File: src/rtl/cla_seq_adder.sv
// Multi-cycle carry-lookahead adder/subtractor.
// Resolves one GROUP-bit slice per clock with in-slice lookahead carries,
// passes a registered carry between slices, and accumulates block-level
// propagate/generate for a higher lookahead level.
module cla_seq_adder #(
    parameter int WIDTH = 16,
    parameter int GROUP = 4
) (
    input  logic             clk,
    input  logic             rst,
    input  logic             start,
    input  logic             sub,
    input  logic [WIDTH-1:0] a,
    input  logic [WIDTH-1:0] b,
    input  logic             cin,
    output logic             busy,
    output logic             done,
    output logic [WIDTH-1:0] sum,
    output logic             cout,
    output logic             ovf,
    output logic             p_all,
    output logic             g_all
);

    localparam int N  = WIDTH / GROUP;
    localparam int KW = (N > 1) ? $clog2(N) : 1;
    localparam logic [KW-1:0] K_LAST = KW'(N - 1);

    typedef enum logic [1:0] {
        IDLE = 2'd0,
        RUN  = 2'd1,
        DONE = 2'd2
    } state_t;

    state_t           state_q, state_d;
    logic [WIDTH-1:0] a_q, a_d;
    logic [WIDTH-1:0] b_q, b_d;
    logic [WIDTH-1:0] res_q, res_d;
    logic             c_q, c_d;
    logic             cmsb_q, cmsb_d;
    logic [KW-1:0]    k_q, k_d;
    logic             pacc_q, pacc_d;
    logic             gacc_q, gacc_d;
    logic             busy_q, busy_d;
    logic             done_q, done_d;
    logic [WIDTH-1:0] sum_q, sum_d;
    logic             cout_q, cout_d;
    logic             ovf_q, ovf_d;
    logic             p_all_q, p_all_d;
    logic             g_all_q, g_all_d;

    logic [GROUP-1:0] slice_a;
    logic [GROUP-1:0] slice_b;
    logic [GROUP-1:0] pp;
    logic [GROUP-1:0] gg;
    logic [GROUP-1:0] pre_p;
    logic [GROUP-1:0] pre_g;
    logic [GROUP:0]   carry;
    logic [GROUP-1:0] slice_sum;
    logic             slice_p;
    logic             slice_g;
    logic             slice_cout;
    logic [WIDTH-1:0] slice_ext;
    logic             load;

    // Lookahead slice: prefix P/G over the low GROUP bits of the shifted operands, every carry taken straight from the slice base carry.
    always_comb begin
        slice_a  = a_q[GROUP-1:0];
        slice_b  = b_q[GROUP-1:0];
        pp       = slice_a ^ slice_b;
        gg       = slice_a & slice_b;
        pre_p    = '0;
        pre_g    = '0;
        pre_p[0] = pp[0];
        pre_g[0] = gg[0];
        for (int i = 1; i < GROUP; i++) begin
            pre_g[i] = gg[i] | (pp[i] & pre_g[i-1]);
            pre_p[i] = pp[i] & pre_p[i-1];
        end
        carry    = '0;
        carry[0] = c_q;
        for (int i = 0; i < GROUP; i++) begin
            carry[i+1] = pre_g[i] | (pre_p[i] & c_q);
        end
        slice_sum  = pp ^ carry[GROUP-1:0];
        slice_p    = pre_p[GROUP-1];
        slice_g    = pre_g[GROUP-1];
        slice_cout = carry[GROUP];
        slice_ext  = '0;
        slice_ext[GROUP-1:0] = slice_sum;
    end

    // Next-state logic: operands shift down one slice per RUN cycle, results publish from DONE, and a new request loads from IDLE or DONE.
    always_comb begin
        state_d = state_q;
        a_d     = a_q;
        b_d     = b_q;
        res_d   = res_q;
        c_d     = c_q;
        cmsb_d  = cmsb_q;
        k_d     = k_q;
        pacc_d  = pacc_q;
        gacc_d  = gacc_q;
        busy_d  = busy_q;
        done_d  = 1'b0;
        sum_d   = sum_q;
        cout_d  = cout_q;
        ovf_d   = ovf_q;
        p_all_d = p_all_q;
        g_all_d = g_all_q;
        load    = 1'b0;

        case (state_q)
            IDLE: begin
                load = start;
            end
            RUN: begin
                a_d    = a_q >> GROUP;
                b_d    = b_q >> GROUP;
                res_d  = (res_q >> GROUP) | (slice_ext << (WIDTH - GROUP));
                c_d    = slice_cout;
                pacc_d = pacc_q & slice_p;
                gacc_d = slice_g | (slice_p & gacc_q);
                k_d    = k_q + 1'b1;
                if (k_q == K_LAST) begin
                    cmsb_d  = carry[GROUP-1];
                    state_d = DONE;
                    busy_d  = 1'b0;
                end
            end
            DONE: begin
                done_d  = 1'b1;
                sum_d   = res_q;
                cout_d  = c_q;
                ovf_d   = cmsb_q ^ c_q;
                p_all_d = pacc_q;
                g_all_d = gacc_q;
                state_d = IDLE;
                load    = start;
            end
            default: begin
                state_d = IDLE;
            end
        endcase

        if (load) begin
            a_d     = a;
            b_d     = sub ? ~b : b;
            c_d     = sub ? 1'b1 : cin;
            res_d   = '0;
            cmsb_d  = 1'b0;
            k_d     = '0;
            pacc_d  = 1'b1;
            gacc_d  = 1'b0;
            busy_d  = 1'b1;
            state_d = RUN;
        end
    end

    // State and output registers; reset discards any in-flight operation.
    always_ff @(posedge clk) begin
        if (rst) begin
            state_q <= IDLE;
            a_q     <= '0;
            b_q     <= '0;
            res_q   <= '0;
            c_q     <= 1'b0;
            cmsb_q  <= 1'b0;
            k_q     <= '0;
            pacc_q  <= 1'b0;
            gacc_q  <= 1'b0;
            busy_q  <= 1'b0;
            done_q  <= 1'b0;
            sum_q   <= '0;
            cout_q  <= 1'b0;
            ovf_q   <= 1'b0;
            p_all_q <= 1'b0;
            g_all_q <= 1'b0;
        end else begin
            state_q <= state_d;
            a_q     <= a_d;
            b_q     <= b_d;
            res_q   <= res_d;
            c_q     <= c_d;
            cmsb_q  <= cmsb_d;
            k_q     <= k_d;
            pacc_q  <= pacc_d;
            gacc_q  <= gacc_d;
            busy_q  <= busy_d;
            done_q  <= done_d;
            sum_q   <= sum_d;
            cout_q  <= cout_d;
            ovf_q   <= ovf_d;
            p_all_q <= p_all_d;
            g_all_q <= g_all_d;
        end
    end

    assign busy  = busy_q;
    assign done  = done_q;
    assign sum   = sum_q;
    assign cout  = cout_q;
    assign ovf   = ovf_q;
    assign p_all = p_all_q;
    assign g_all = g_all_q;

endmodule

File: config.mk
export PLATFORM = asap7
export DESIGN_NAME = cla_seq_adder
export DESIGN_NICKNAME = d
export VERILOG_FILES = /design/src/rtl/cla_seq_adder.sv
export SDC_FILE = /design/constraint.sdc
export NUM_CORES = 1
export LEC_CHECK = 0
export BUFFER_PORTS_ARGS = -buffer_cell BUFx2_ASAP7_75t_R
export CORE_MARGIN = 1.5
export CORE_UTILIZATION = 50
export CORNER = TC
export CTS_BUF_LIST = BUFx8_ASAP7_75t_R
export DETAILED_ROUTE_END_ITERATION = 16
export GPL_ROUTABILITY_DRIVEN = 0
export PLACE_DENSITY = 0.69
export SYNTH_ARGS = -nofsm -noshare
export SYNTH_HDL_FRONTEND = slang
export SYNTH_SLANG_ARGS = --single-unit
export TNS_END_PERCENT = 50
File: constraint.sdc
# times in ps, capacitances in fF
create_clock -name clk -period 310 [get_ports clk]
set_clock_uncertainty 15 [all_clocks]
set_input_delay 62 -clock clk [delete_from_list [all_inputs] [get_ports clk]]
set_output_delay 62 -clock clk [all_outputs]
set_load 1 [all_outputs]
==> metrics.md, run 1 <==
| Metric | Value |
|---|---|
| Status | finished clean |
| Hold Crit Endpoint | a_q[6] |
| Final #Nets | about 480 |
| Relative slew slack | 0.645 |
| Max incr delay on CP | roughly 78 ps |
| Syn Area/Cell | between 0.1 and 0.15 sq um |
| Clock Pin Slew Worst Setup and Hold Paths | 17 ps |
| Sequential power share | 0.493 |
| Max clock buf depth | 2 |
| Worst-Margin Slew | 114 ps |
| Main area contributors after synthesis | DFFHQNx1 (41%), OA211x2 (7.6%), XNOR2x2 (6.4%), AOI211x1 (6.4%), AO21x1 (4.6%) |
| Largest area contributor in the netlist | DFFHQNx1 |
| Number of core rows | 38 |
| Yosys reg bits | slightly below 80 |
| Width of the die | between 10 and 15 um |
| Clock Latency Late Sink | about 54 ps |
| DR vias | roughly 3600 |
| Area Overhead vs Synth | 13.5% |
| Cells after synthesis | 394 |
| Worst-path fanout max | 12 |
| Number of global-route vias before repair | around 3500 |
| Fmax | about 3600 MHz |
| CP Capture Type | flop |
| Part of the cycle the worst path needs | 0.908 |
| Post-Place Cells | ~510 |
| Tmin final | ~280 ps |
| Avg WL per Cell | 1.91 um |
| Residual DRC | 0 |
| Final Util | 0.581 |
| Cell area power density | roughly 11000 mW/mm^2 |
| Min-delay src | a[6] |
| Hold_buf cts | 0 |
| Slowest CP cell | DFFHQNx2 |
| Syn Nets | approximately 430 |
| Fraction of layout cells with a size suffix above 1 | 0.415 |
| Die height | approximately 13 um |
| Grt total ovfl | 0 |
| Buffers added on ports | just under 60 |
| Reg-to-Reg End | b_q[1] |
| Post-synth top area share | 0.413 |
| WP buf/inv | 2 |
| Slew Limit Fails | 0 |
| Antenna Cells | 0 |
| Worst hold path stage count | 3 |
| Largest net degree at the start of global routing | 41 |
| Hold Violations, Final | 0 |
| Reg2Reg Depth | 5 |
| Post-CTS sizing | 0 |
| Int Power | between 0.4 and 0.5 mW |
| R2R setup slack | 29 ps |
| Post-CTS Setup Inserts | 0 |
| Switching Fraction | 0.273 |
| Vias/cell | 6.90 |
| Core area | between 100 and 150 sq um |
| Synthesized cell area | approximately 55 sq um |
| Crit path max-delay family | flip-flops |
| Setup CP Type | reg -> reg |
| Crit path DAT | 311 ps |
| Critical path launch point type | flop |
| Comb pwr share | 0.174 |
| Root Driver | BUFx8 |
| Non-Filler Instances | about 520 |
| GRT Total Usage | 0.0699 |
| NetSw | 0.185 mW |
| Final antenna-violating net count | 0 |
| Clock share of power | 0.333 |
| Clock sink count | between 70 and 80 |
| First-pass GRT wire length | between 1.5 and 2 mm |
| Worst-path cell chain | INVx1 -> NAND2x1 -> BUFx3 -> AND2x2 -> AOI211x1 |
| RSZ-0062 raised after global routing | false |
| Maximum VDD drop | 0.00463 V |
| Hold Path Class | in -> reg |
| Critical R2R Launch | state_q[0] |
| Initial DRC count | 123 |
| Worst path required time | about 340 ps |
| Setup TNS | 0 ps |
| H-tree depth | 3 |
| Ys Warns | 1 |
| Hpwl dp | ~700 um |
| CTS tree | done |
| First-pass DRT Iterations | 4 |
| LEAKAGE | between 50 and 60 nW |
| Max-capacitance violation count | 0 |
| CTS Buf Count | 9 |
| Initial core utilization | 0.512 |
| Seq/Total Area, Yosys | 0.413 |
| Cell variety after synth | 34 |
| DIE AREA | 182 sq um |
| Final wirelength | 999 um |
| Boundary Pins | between 50 and 60 |
| Setup violators final | 0 |
flip-flops by register name, indices dropped and copies added (netlist names), 2 cells and up:
| register | count |
|---|---|
| k_q | 2 |
| state_q | 2 |
| a_q | 16 |
| b_q | 16 |
| sum | 16 |
| res_q | 16 |
synthesized netlist by cell type (all sizes together):
cell	number
AND3	28
AO32	14
XNOR2	22
OR5	2
NOR2	10
AOI211	20
OA21	18
OA211	36
AO21	29
AO221	2
DFFHQN	78
FA	1
AND4	2
AOI22	1
AOI21	3
OA31	1
INV	45
NAND2	17
AND2	6
XOR2	4
OR4	3
OAI22	1
BUF	36
OA22	4
AND5	1
MAJ	3
NOR3	1
OR3	6
layer usage:
| layer | wire [um] | vias to the layer above | GRT usage |
|---|---|---|---|
| M5 | 32 | 0 | 0.0236 |
| M4 | 76 | 31 | 0.0304 |
| M6 | 0 | 0 | 0 |
| M3 | 477 | 159 | 0.132 |
| M1 | - | 1478 | - |
| M2 | 412 | 1950 | 0.157 |
| M7 | 0 | - | 0 |
cell type report:
class                      count  area, sq um
timing repair buffer          74         5.74
tap                           76         2.22
fill                         562         45.1
clock inverter                 7        0.787
clock buffer                   9         1.57
sequential                    78         22.8
multi-input combinational    235         27.4
inverter                      45         1.97
worst min-delay path, stage by stage:
cell and delay (ps):
BUFx2 15, NAND2x1 12, AOI21x1 10
cell usage in the layout, fill, tap and decap left out, types with 2 or more instances in the layout:
cell	instances
INVx1	45
AO32x1	14
OR5x1	2
OA22x2	4
AND3x1	28
AOI21x1	3
OR3x1	6
DFFHQNx1	77
OA211x2	36
BUFx2	58
XNOR2x2	22
BUFx3	14
AO221x1	2
OR4x1	3
BUFx8	9
AO21x1	29
XOR2x2	2
NAND2x1	16
AND2x2	6
OA21x2	18
BUFx6f	2
MAJx2	3
NOR2x1	10
INVx3	3
XOR2x1	2
AOI211x1	20
through the flow:
step	hold WS, ps	cell area [sq um]	total power [mW]	setup slack (ps)
finish	16.6	62.4	0.677	28.6
global route	15.6	62.4	0.696	18.3
CTS	15.8	62.4	0.679	12.0
detailed placement	42.7	60.0	0.461	19.0
global placement	42.7	60.0	0.460	27.7
floorplan	40.6	55.0	0.445	49.6
worst max-delay path by stage:
| stage | end | cells past startpoint | start |
|---|---|---|---|
| floorplan | c_q | 4 | a_q[0] |
| global placement | b_q[9] | 5 | state_q[0] |
| detailed placement | b_q[0] | 5 | state_q[0] |
| CTS | b_q[0] | 5 | state_q[0] |
| global route | b_q[0] | 5 | state_q[0] |
| finish | b_q[1] | 5 | state_q[0] |
kinds of logic after synthesis:
| group | after synthesis | synth area share |
|---|---|---|
| AO/OA/AOI/OAI | 129 | 0.281 |
| AND/OR/NAND/NOR | 76 | 0.130 |
| flip-flops | 78 | 0.413 |
| buffers and inverters | 81 | 0.0891 |
| adder cells (fa/ha/maj) | 4 | 0.0109 |
| XOR/XNOR | 26 | 0.0763 |
power groups by stage:
stage	clock, mW	sequential [mW]	combinational, mW
5_1_grt	0.238	0.335	0.123
3_5_place_dp	0	0.344	0.117
4_1_cts	0.227	0.334	0.118
3_3_place_gp	0	0.344	0.116
2_1_floorplan	0	0.342	0.103
6_report	0.225	0.334	0.118
Power figures use the tool's default switching activity.
==> run 2: changes to the inputs <==
ABC_AREA = 1   (was unset)
GPL_ROUTABILITY_DRIVEN = unset   (was 0)
==> metrics.md, run 2 <==
| Metric | Value |
|---|---|
| Async S/R FF share, synth | 0 (unchanged) |
| Most frequent cells in the layout | DFFHQNx1 (78), INVx1 (72), AO21x1 (59) |
| Syn Area/Cell | 0.130 sq um (-6.7%) |
| Post-Place Cells | 529 (+4.1%) |
| Hold_buf cts | 0 (unchanged) |
| Final antenna-violating net count | 0 (unchanged) |
| Hold WS | 30.4 ps (+13.8 ps) |
| Worst-path cell chain | AND2x4 -> INVx1 -> BUFx6f -> OR3x1 -> AND2x2 -> OAI21x1 -> AOI21x1 |
| Die height | 13.4 um (-0.95%) |
| CP Capture Type | flop |
| H-tree depth | 3 (unchanged) |
| Design area | 60.8 sq um (-2.6%) |
| Initial DRC count | 88 (-28%) |
| Main area contributors after synthesis | DFFHQNx1 (42%), AO21x1 (9.6%), OA21x2 (9.5%), INVx1 (5.8%), AOI21x1 (4.8%) |
| Core area | 103 sq um (-4.1%) |
| Post-CTS Setup Inserts | 0 (unchanged) |
| Max-capacitance violation count | 0 (unchanged) |
| Worst-path fanout max | 21 (+9) |
| DR vias | 3536 (-2.3%) |
| Slew Limit Fails | 0 (unchanged) |
| Root Driver | BUFx8 |
| Clock Pin Slew Worst Setup and Hold Paths | 17 ps (about the same) |
| Critical R2R Launch | state_q[0] |
| RSZ-0062 raised after global routing | false |
| Most frequent cells after synthesis | DFFHQNx1 (78), INVx1 (71), AO21x1 (59), OA21x2 (50), AOI21x1 (22) |
| Cell area power density | 10900 mW/mm^2 (+0.98%) |
| DIE AREA | 179 sq um (-1.9%) |
| Syn Nets | 450 (+4.2%) |
| Hold Path Class | in -> reg |
| Crit path DAT | 292 ps (-19 ps) |
| Width of the die | 13.4 um (-0.95%) |
| Fmax | 3720 MHz (+4.7%) |
| First-pass DRT Iterations | 3 (-1) |
| Synthesized cell area | 53.7 sq um (-2.4%) |
| Cell variety after synth | 29 (-15%) |
| Worst hold path stage count | 4 (+1) |
| Commonest non-fill, non-tap cell in the layout | DFFHQNx1 |
| Tmin final | 269 ps (-12.6 ps) |
| Min-delay src | b[15] |
| Final #Nets | 504 (+4.8%) |
| Hpwl dp | 672 um (-5.8%) |
| Worst-Margin Slew | 95.0 ps (-18.6 ps) |
| CTS Buf Count | 9 (unchanged) |
| Most frequent cell after synthesis | DFFHQNx1 |
| Maximum VDD drop | 0.00455 V (-1.6%) |
| Max clock buf depth | 2 (unchanged) |
| Fill cells | 577 (+2.7%) |
| Relative slew slack | 0.703 (+0.0581) |
| Post-synth top area share | 0.424 (+0.0102) |
| Boundary Pins | 59 (unchanged) |
| Residual DRC | 0 (unchanged) |
| Grt total ovfl | 0 (unchanged) |
| Part of the cycle the worst path needs | 0.867 (-0.0408) |
| Reg-to-Reg End | c_q |
| Setup CP Type | reg -> reg |
| Buffers added on ports | 58 (unchanged) |
| Final Util | 0.590 (+0.00907) |
| Post-CTS sizing | 0 (unchanged) |
| Max incr delay on CP | 70 ps (-8 ps) |
| Largest net degree at the start of global routing | 27 (-34%) |
| Hold Crit Endpoint | b_q[15] |
| Clock Latency Late Sink | 54 ps (about the same) |
| Area Overhead vs Synth | 13.2% |
| Cells after synthesis | 412 (+4.6%) |
| Non-Filler Instances | 545 (+4.0%) |
| Fraction of layout cells with a size suffix above 1 | 0.380 (-0.0351) |
| Hold Violations, Final | 0 (unchanged) |
| CTS tree | done |
| Top FF cell, synth | DFFHQNx1 |
| Final wirelength | 925 um (-7.4%) |
| GRT Total Usage | 0.0657 (-0.00422) |
| Area of the multi-input gates | 25.0 sq um (-8.7%) |
| Number of core rows | 37 (-2.6%) |
| Number of global-route vias before repair | 3446 (-2.1%) |
| Yosys reg bits | 78 (unchanged) |
| Initial core utilization | 0.521 (+0.00922) |
| Storage element area | 22.7 sq um (about the same) |
| Seq/Total Area, Yosys | 0.424 (+0.0102) |
| Gp weighted congestion | 0.521 |
| First-pass GRT wire length | 1.57 mm (-5.7%) |
| Vias/cell | 6.49 (-6.0%) |
| Clock sink count | 78 (unchanged) |
| Setup TNS | 0 ps (unchanged) |
| Worst path required time | 333 ps (-7 ps) |
| Ys Warns | 1 (unchanged) |
| Critical path launch point type | flop |
| Antenna Cells | 0 (unchanged) |
| LEAKAGE | 52.9 nW (-2.5%) |
| Avg WL per Cell | 1.70 um (-11%) |
| Reg2Reg Depth | 7 (+2) |
| Largest area contributor in the netlist | DFFHQNx1 |
| Setup violators final | 0 (unchanged) |
| Cell area after placement | 58.7 sq um (-2.2%) |
| Status | finished clean |
| Slowest CP cell | DFFHQNx1 |
| R2R setup slack | 41 ps (+13 ps) |
## run 2: cell type report
type,count,share of cell area
clock buffer,9,0.0259
clock inverter,7,0.00816
inverter,75,0.0559
multi-input combinational,231,0.411
sequential,78,0.374
tap,74,0.0355
timing repair buffer,71,0.0893
## run 2: per-layer routing
metal  up-vias  part of all wire  wire length [um]  global-route usage
M1        1480                 -                 -                   -
M2        1883              0.40               374               0.145
M3         129              0.49               451               0.131
M4          44             0.064                59              0.0220
M5           0             0.042                39              0.0228
M6           0                 0                 0                   0
M7           -                 0                 0                   0
## run 2: worst max-delay path by stage
| stage | startpoint | end | slack, ps | cells after the start |
|---|---|---|---|---|
| 2_1_floorplan | b_q[0] | res_q[15] | 66 | 6 |
| 3_3_place_gp | start | c_q | 39 | 8 |
| 3_5_place_dp | start | c_q | 36 | 8 |
| 4_1_cts | state_q[0] | b_q[9] | 44 | 6 |
| 5_1_grt | state_q[1] | c_q | 30 | 6 |
| 6_report | state_q[0] | c_q | 41 | 7 |
## run 2: cell families after synthesis
family                     count (synthesis)  synth area share
buffers and inverters                    103             0.111
adders and majority gates                  1           0.00380
AOI/OAI and AO/OA                        169             0.343
and+or+nand+nor                           51            0.0888
DFF                                       78             0.424
xor gates and xnor gates                  10            0.0299
## run 2: power breakdown
group	internal [mW]	switching (mW)	total, mW
registers	0.321	0.0121	0.334
clock network	0.107	0.111	0.218
logic	0.0557	0.0577	0.113
total	0.484	0.181	0.665
## run 2: worst max-delay path: cells and delay by family, from the launching register on
| family | cells | cell delay (ps) |
|---|---|---|
| AND/OR/NAND/NOR | 3 | 85 |
| AO/OA/AOI/OAI | 2 | 24 |
| flip-flops | 1 | 70 |
| buffers and inverters | 2 | 53 |
## run 2: through the flow
step                setup slack [ps]  power (mW)
floorplan                       66.4       0.443
global placement                39.1       0.457
detailed placement              35.7       0.457
CTS                             44.0       0.668
global route                    29.7       0.684
finish                          41.2       0.665
==> run 3: changes to the inputs <==
clock period = 316 ps   (was 310 ps; I/O delays follow)
==> metrics.md, run 3 (synthesis gave the netlist of run 2 again) <==
| Metric | Value |
|---|---|
| Status | finished clean |
| Initial core utilization | 0.521 (unchanged) |
| Routed wl M3 | 467 um (+3.5%) |
| Hold Violations, Final | 0 (unchanged) |
| CTS tree | done |
| Tot Pwr | 0.654 mW (-1.7%) |
| Fraction of layout cells with a size suffix above 1 | 0.378 (-0.00212) |
| Post-CTS Setup Inserts | 0 (unchanged) |
| Grt total ovfl | 0 (unchanged) |
| Tmin final | 268 ps (-0.908 ps) |
| Core area | 103 sq um (unchanged) |
| Number of core rows | 37 (unchanged) |
| GRT Total Usage | 0.0672 (+0.00156) |
| Final #Nets | 504 (unchanged) |
| LEAKAGE | 53.0 nW (+0.28%) |
| Commonest non-fill, non-tap cell in the layout | DFFHQNx1 |
| Hold_buf cts | 0 (unchanged) |
| Clock Pin Slew Worst Setup and Hold Paths | 16 ps (about the same) |
| Part of the cycle the worst path needs | 0.848 (-0.0193) |
| Fill cells | 583 (+1.0%) |
| Max-capacitance violation count | 0 (unchanged) |
| Hold WS | 33.2 ps (+2.86 ps) |
| Final Util | 0.590 (about the same) |
| Worst hold path stage count | 4 (unchanged) |
| Most frequent cells in the layout | DFFHQNx1 (78), INVx1 (73), AO21x1 (59) |
| Largest net degree at the start of global routing | 26 (-3.7%) |
| Maximum VDD drop | 0.00416 V (-8.7%) |
| Area Overhead vs Synth | 13.3% (about the same) |
| Gp weighted congestion | 0.524 (+0.61%) |
| Top Metal Used | M5 |
| Hold Path Class | in -> reg |
| Vias/cell | 6.48 (about the same) |
| Crit path DAT | 290 ps (-2 ps) |
| Hold Crit Endpoint | b_q[15] |
| Die height | 13.4 um (unchanged) |
| Residual DRC | 0 (unchanged) |
| CP Capture Type | flop |
| Post-CTS sizing | 0 (unchanged) |
| Relative slew slack | 0.710 (+0.00688) |
| Clock sink count | 78 (unchanged) |
| Critical path launch point type | flop |
| Boundary Pins | 59 (unchanged) |
| First-pass DRT Iterations | 4 (+1) |
| Setup violators final | 0 (unchanged) |
| M2 WL | 380 um (+1.6%) |
| Setup CP Type | reg -> reg |
| Reg-to-Reg End | c_q |
| CTS Buf Count | 9 (unchanged) |
| H-tree depth | 3 (unchanged) |
| Min-delay src | b[15] |
| Worst-Margin Slew | 92.8 ps (-2.20 ps) |
| Hpwl dp | 695 um (+3.5%) |
| Reg2Reg Depth | 7 (unchanged) |
| R2R setup slack | 48 ps (+7 ps) |
| Avg WL per Cell | 1.74 um (+2.6%) |
| Root Driver | BUFx8 |
| Cell area power density | 10800 mW/mm^2 (-1.7%) |
| Antenna Cells | 0 (unchanged) |
| Clock Latency Late Sink | 53 ps (about the same) |
| Worst-path fanout max | 17 (-19%) |
| Final wirelength | 949 um (+2.6%) |
| M4 WL | 63 um (+6.8%) |
| Critical R2R Launch | state_q[1] |
| Area of the multi-input gates | 25.0 sq um (unchanged) |
| DR vias | 3534 (-0.057%) |
| Setup TNS | 0 ps (unchanged) |
| Slew Limit Fails | 0 (unchanged) |
| Final antenna-violating net count | 0 (unchanged) |
| DIE AREA | 179 sq um (unchanged) |
| Max clock buf depth | 2 (unchanged) |
| RSZ-0062 raised after global routing | false |
| Initial DRC count | 88 (unchanged) |
| Buffers added on ports | 58 (unchanged) |
| Number of global-route vias before repair | 3479 (+0.96%) |
| Worst path required time | 339 ps (+5 ps) |
| Width of the die | 13.4 um (unchanged) |
| First-pass GRT wire length | 1.61 mm (+2.4%) |
| Fmax | 3730 MHz (+0.34%) |
| Storage element area | 22.7 sq um (unchanged) |
## run 3: worst max-delay path by stage
stage | slack [ps] | end | start
2_1_floorplan | 72 | res_q[15] | b_q[0]
3_3_place_gp | 42 | b_q[11] | start
3_5_place_dp | 39 | b_q[9] | start
4_1_cts | 48 | c_q | state_q[1]
5_1_grt | 36 | c_q | state_q[1]
6_report | 48 | c_q | state_q[1]
## run 3: critical path: stages, from the launching register on
cell and delay (ps):
DFFHQNx1 69, INVx2 18, NOR2x2 37, NOR2x2 36
INVx6 25, AND2x2 25, OAI21x1 11, AOI21x1 13
## run 3: stage by stage
step | worst slack (ps) | cells | instance area [sq um]
CTS | 48.5 | 545 | 60.8
global placement | 42.1 | 529 | 58.7
global route | 35.9 | 545 | 60.8
finish | 48.1 | 545 | 60.8
floorplan | 72.4 | 412 | 53.7
detailed placement | 38.8 | 529 | 58.7
## run 3: per-layer routing
metal	GRT usage	up-vias
M1	-	1480
M2	0.144	1885
M3	0.137	130
M6	0	0
M5	0.0216	0
M4	0.0242	39
M7	0	-
## run 3: cell type report
class | instances | share of cell area
clock buffer | 10 | 0.0288
clock inverter | 6 | 0.00576
inverter | 75 | 0.0559
multi-input combinational | 231 | 0.411
sequential | 78 | 0.374
tap | 74 | 0.0355
timing repair buffer | 71 | 0.0892
## run 3: power by group
group | switching, mW | internal, mW | leakage, nW
registers | 0.0114 | 0.316 | 17.4
clock network | 0.103 | 0.112 | 2.69
logic | 0.0574 | 0.0544 | 33.0
total | 0.172 | 0.482 | 53.0
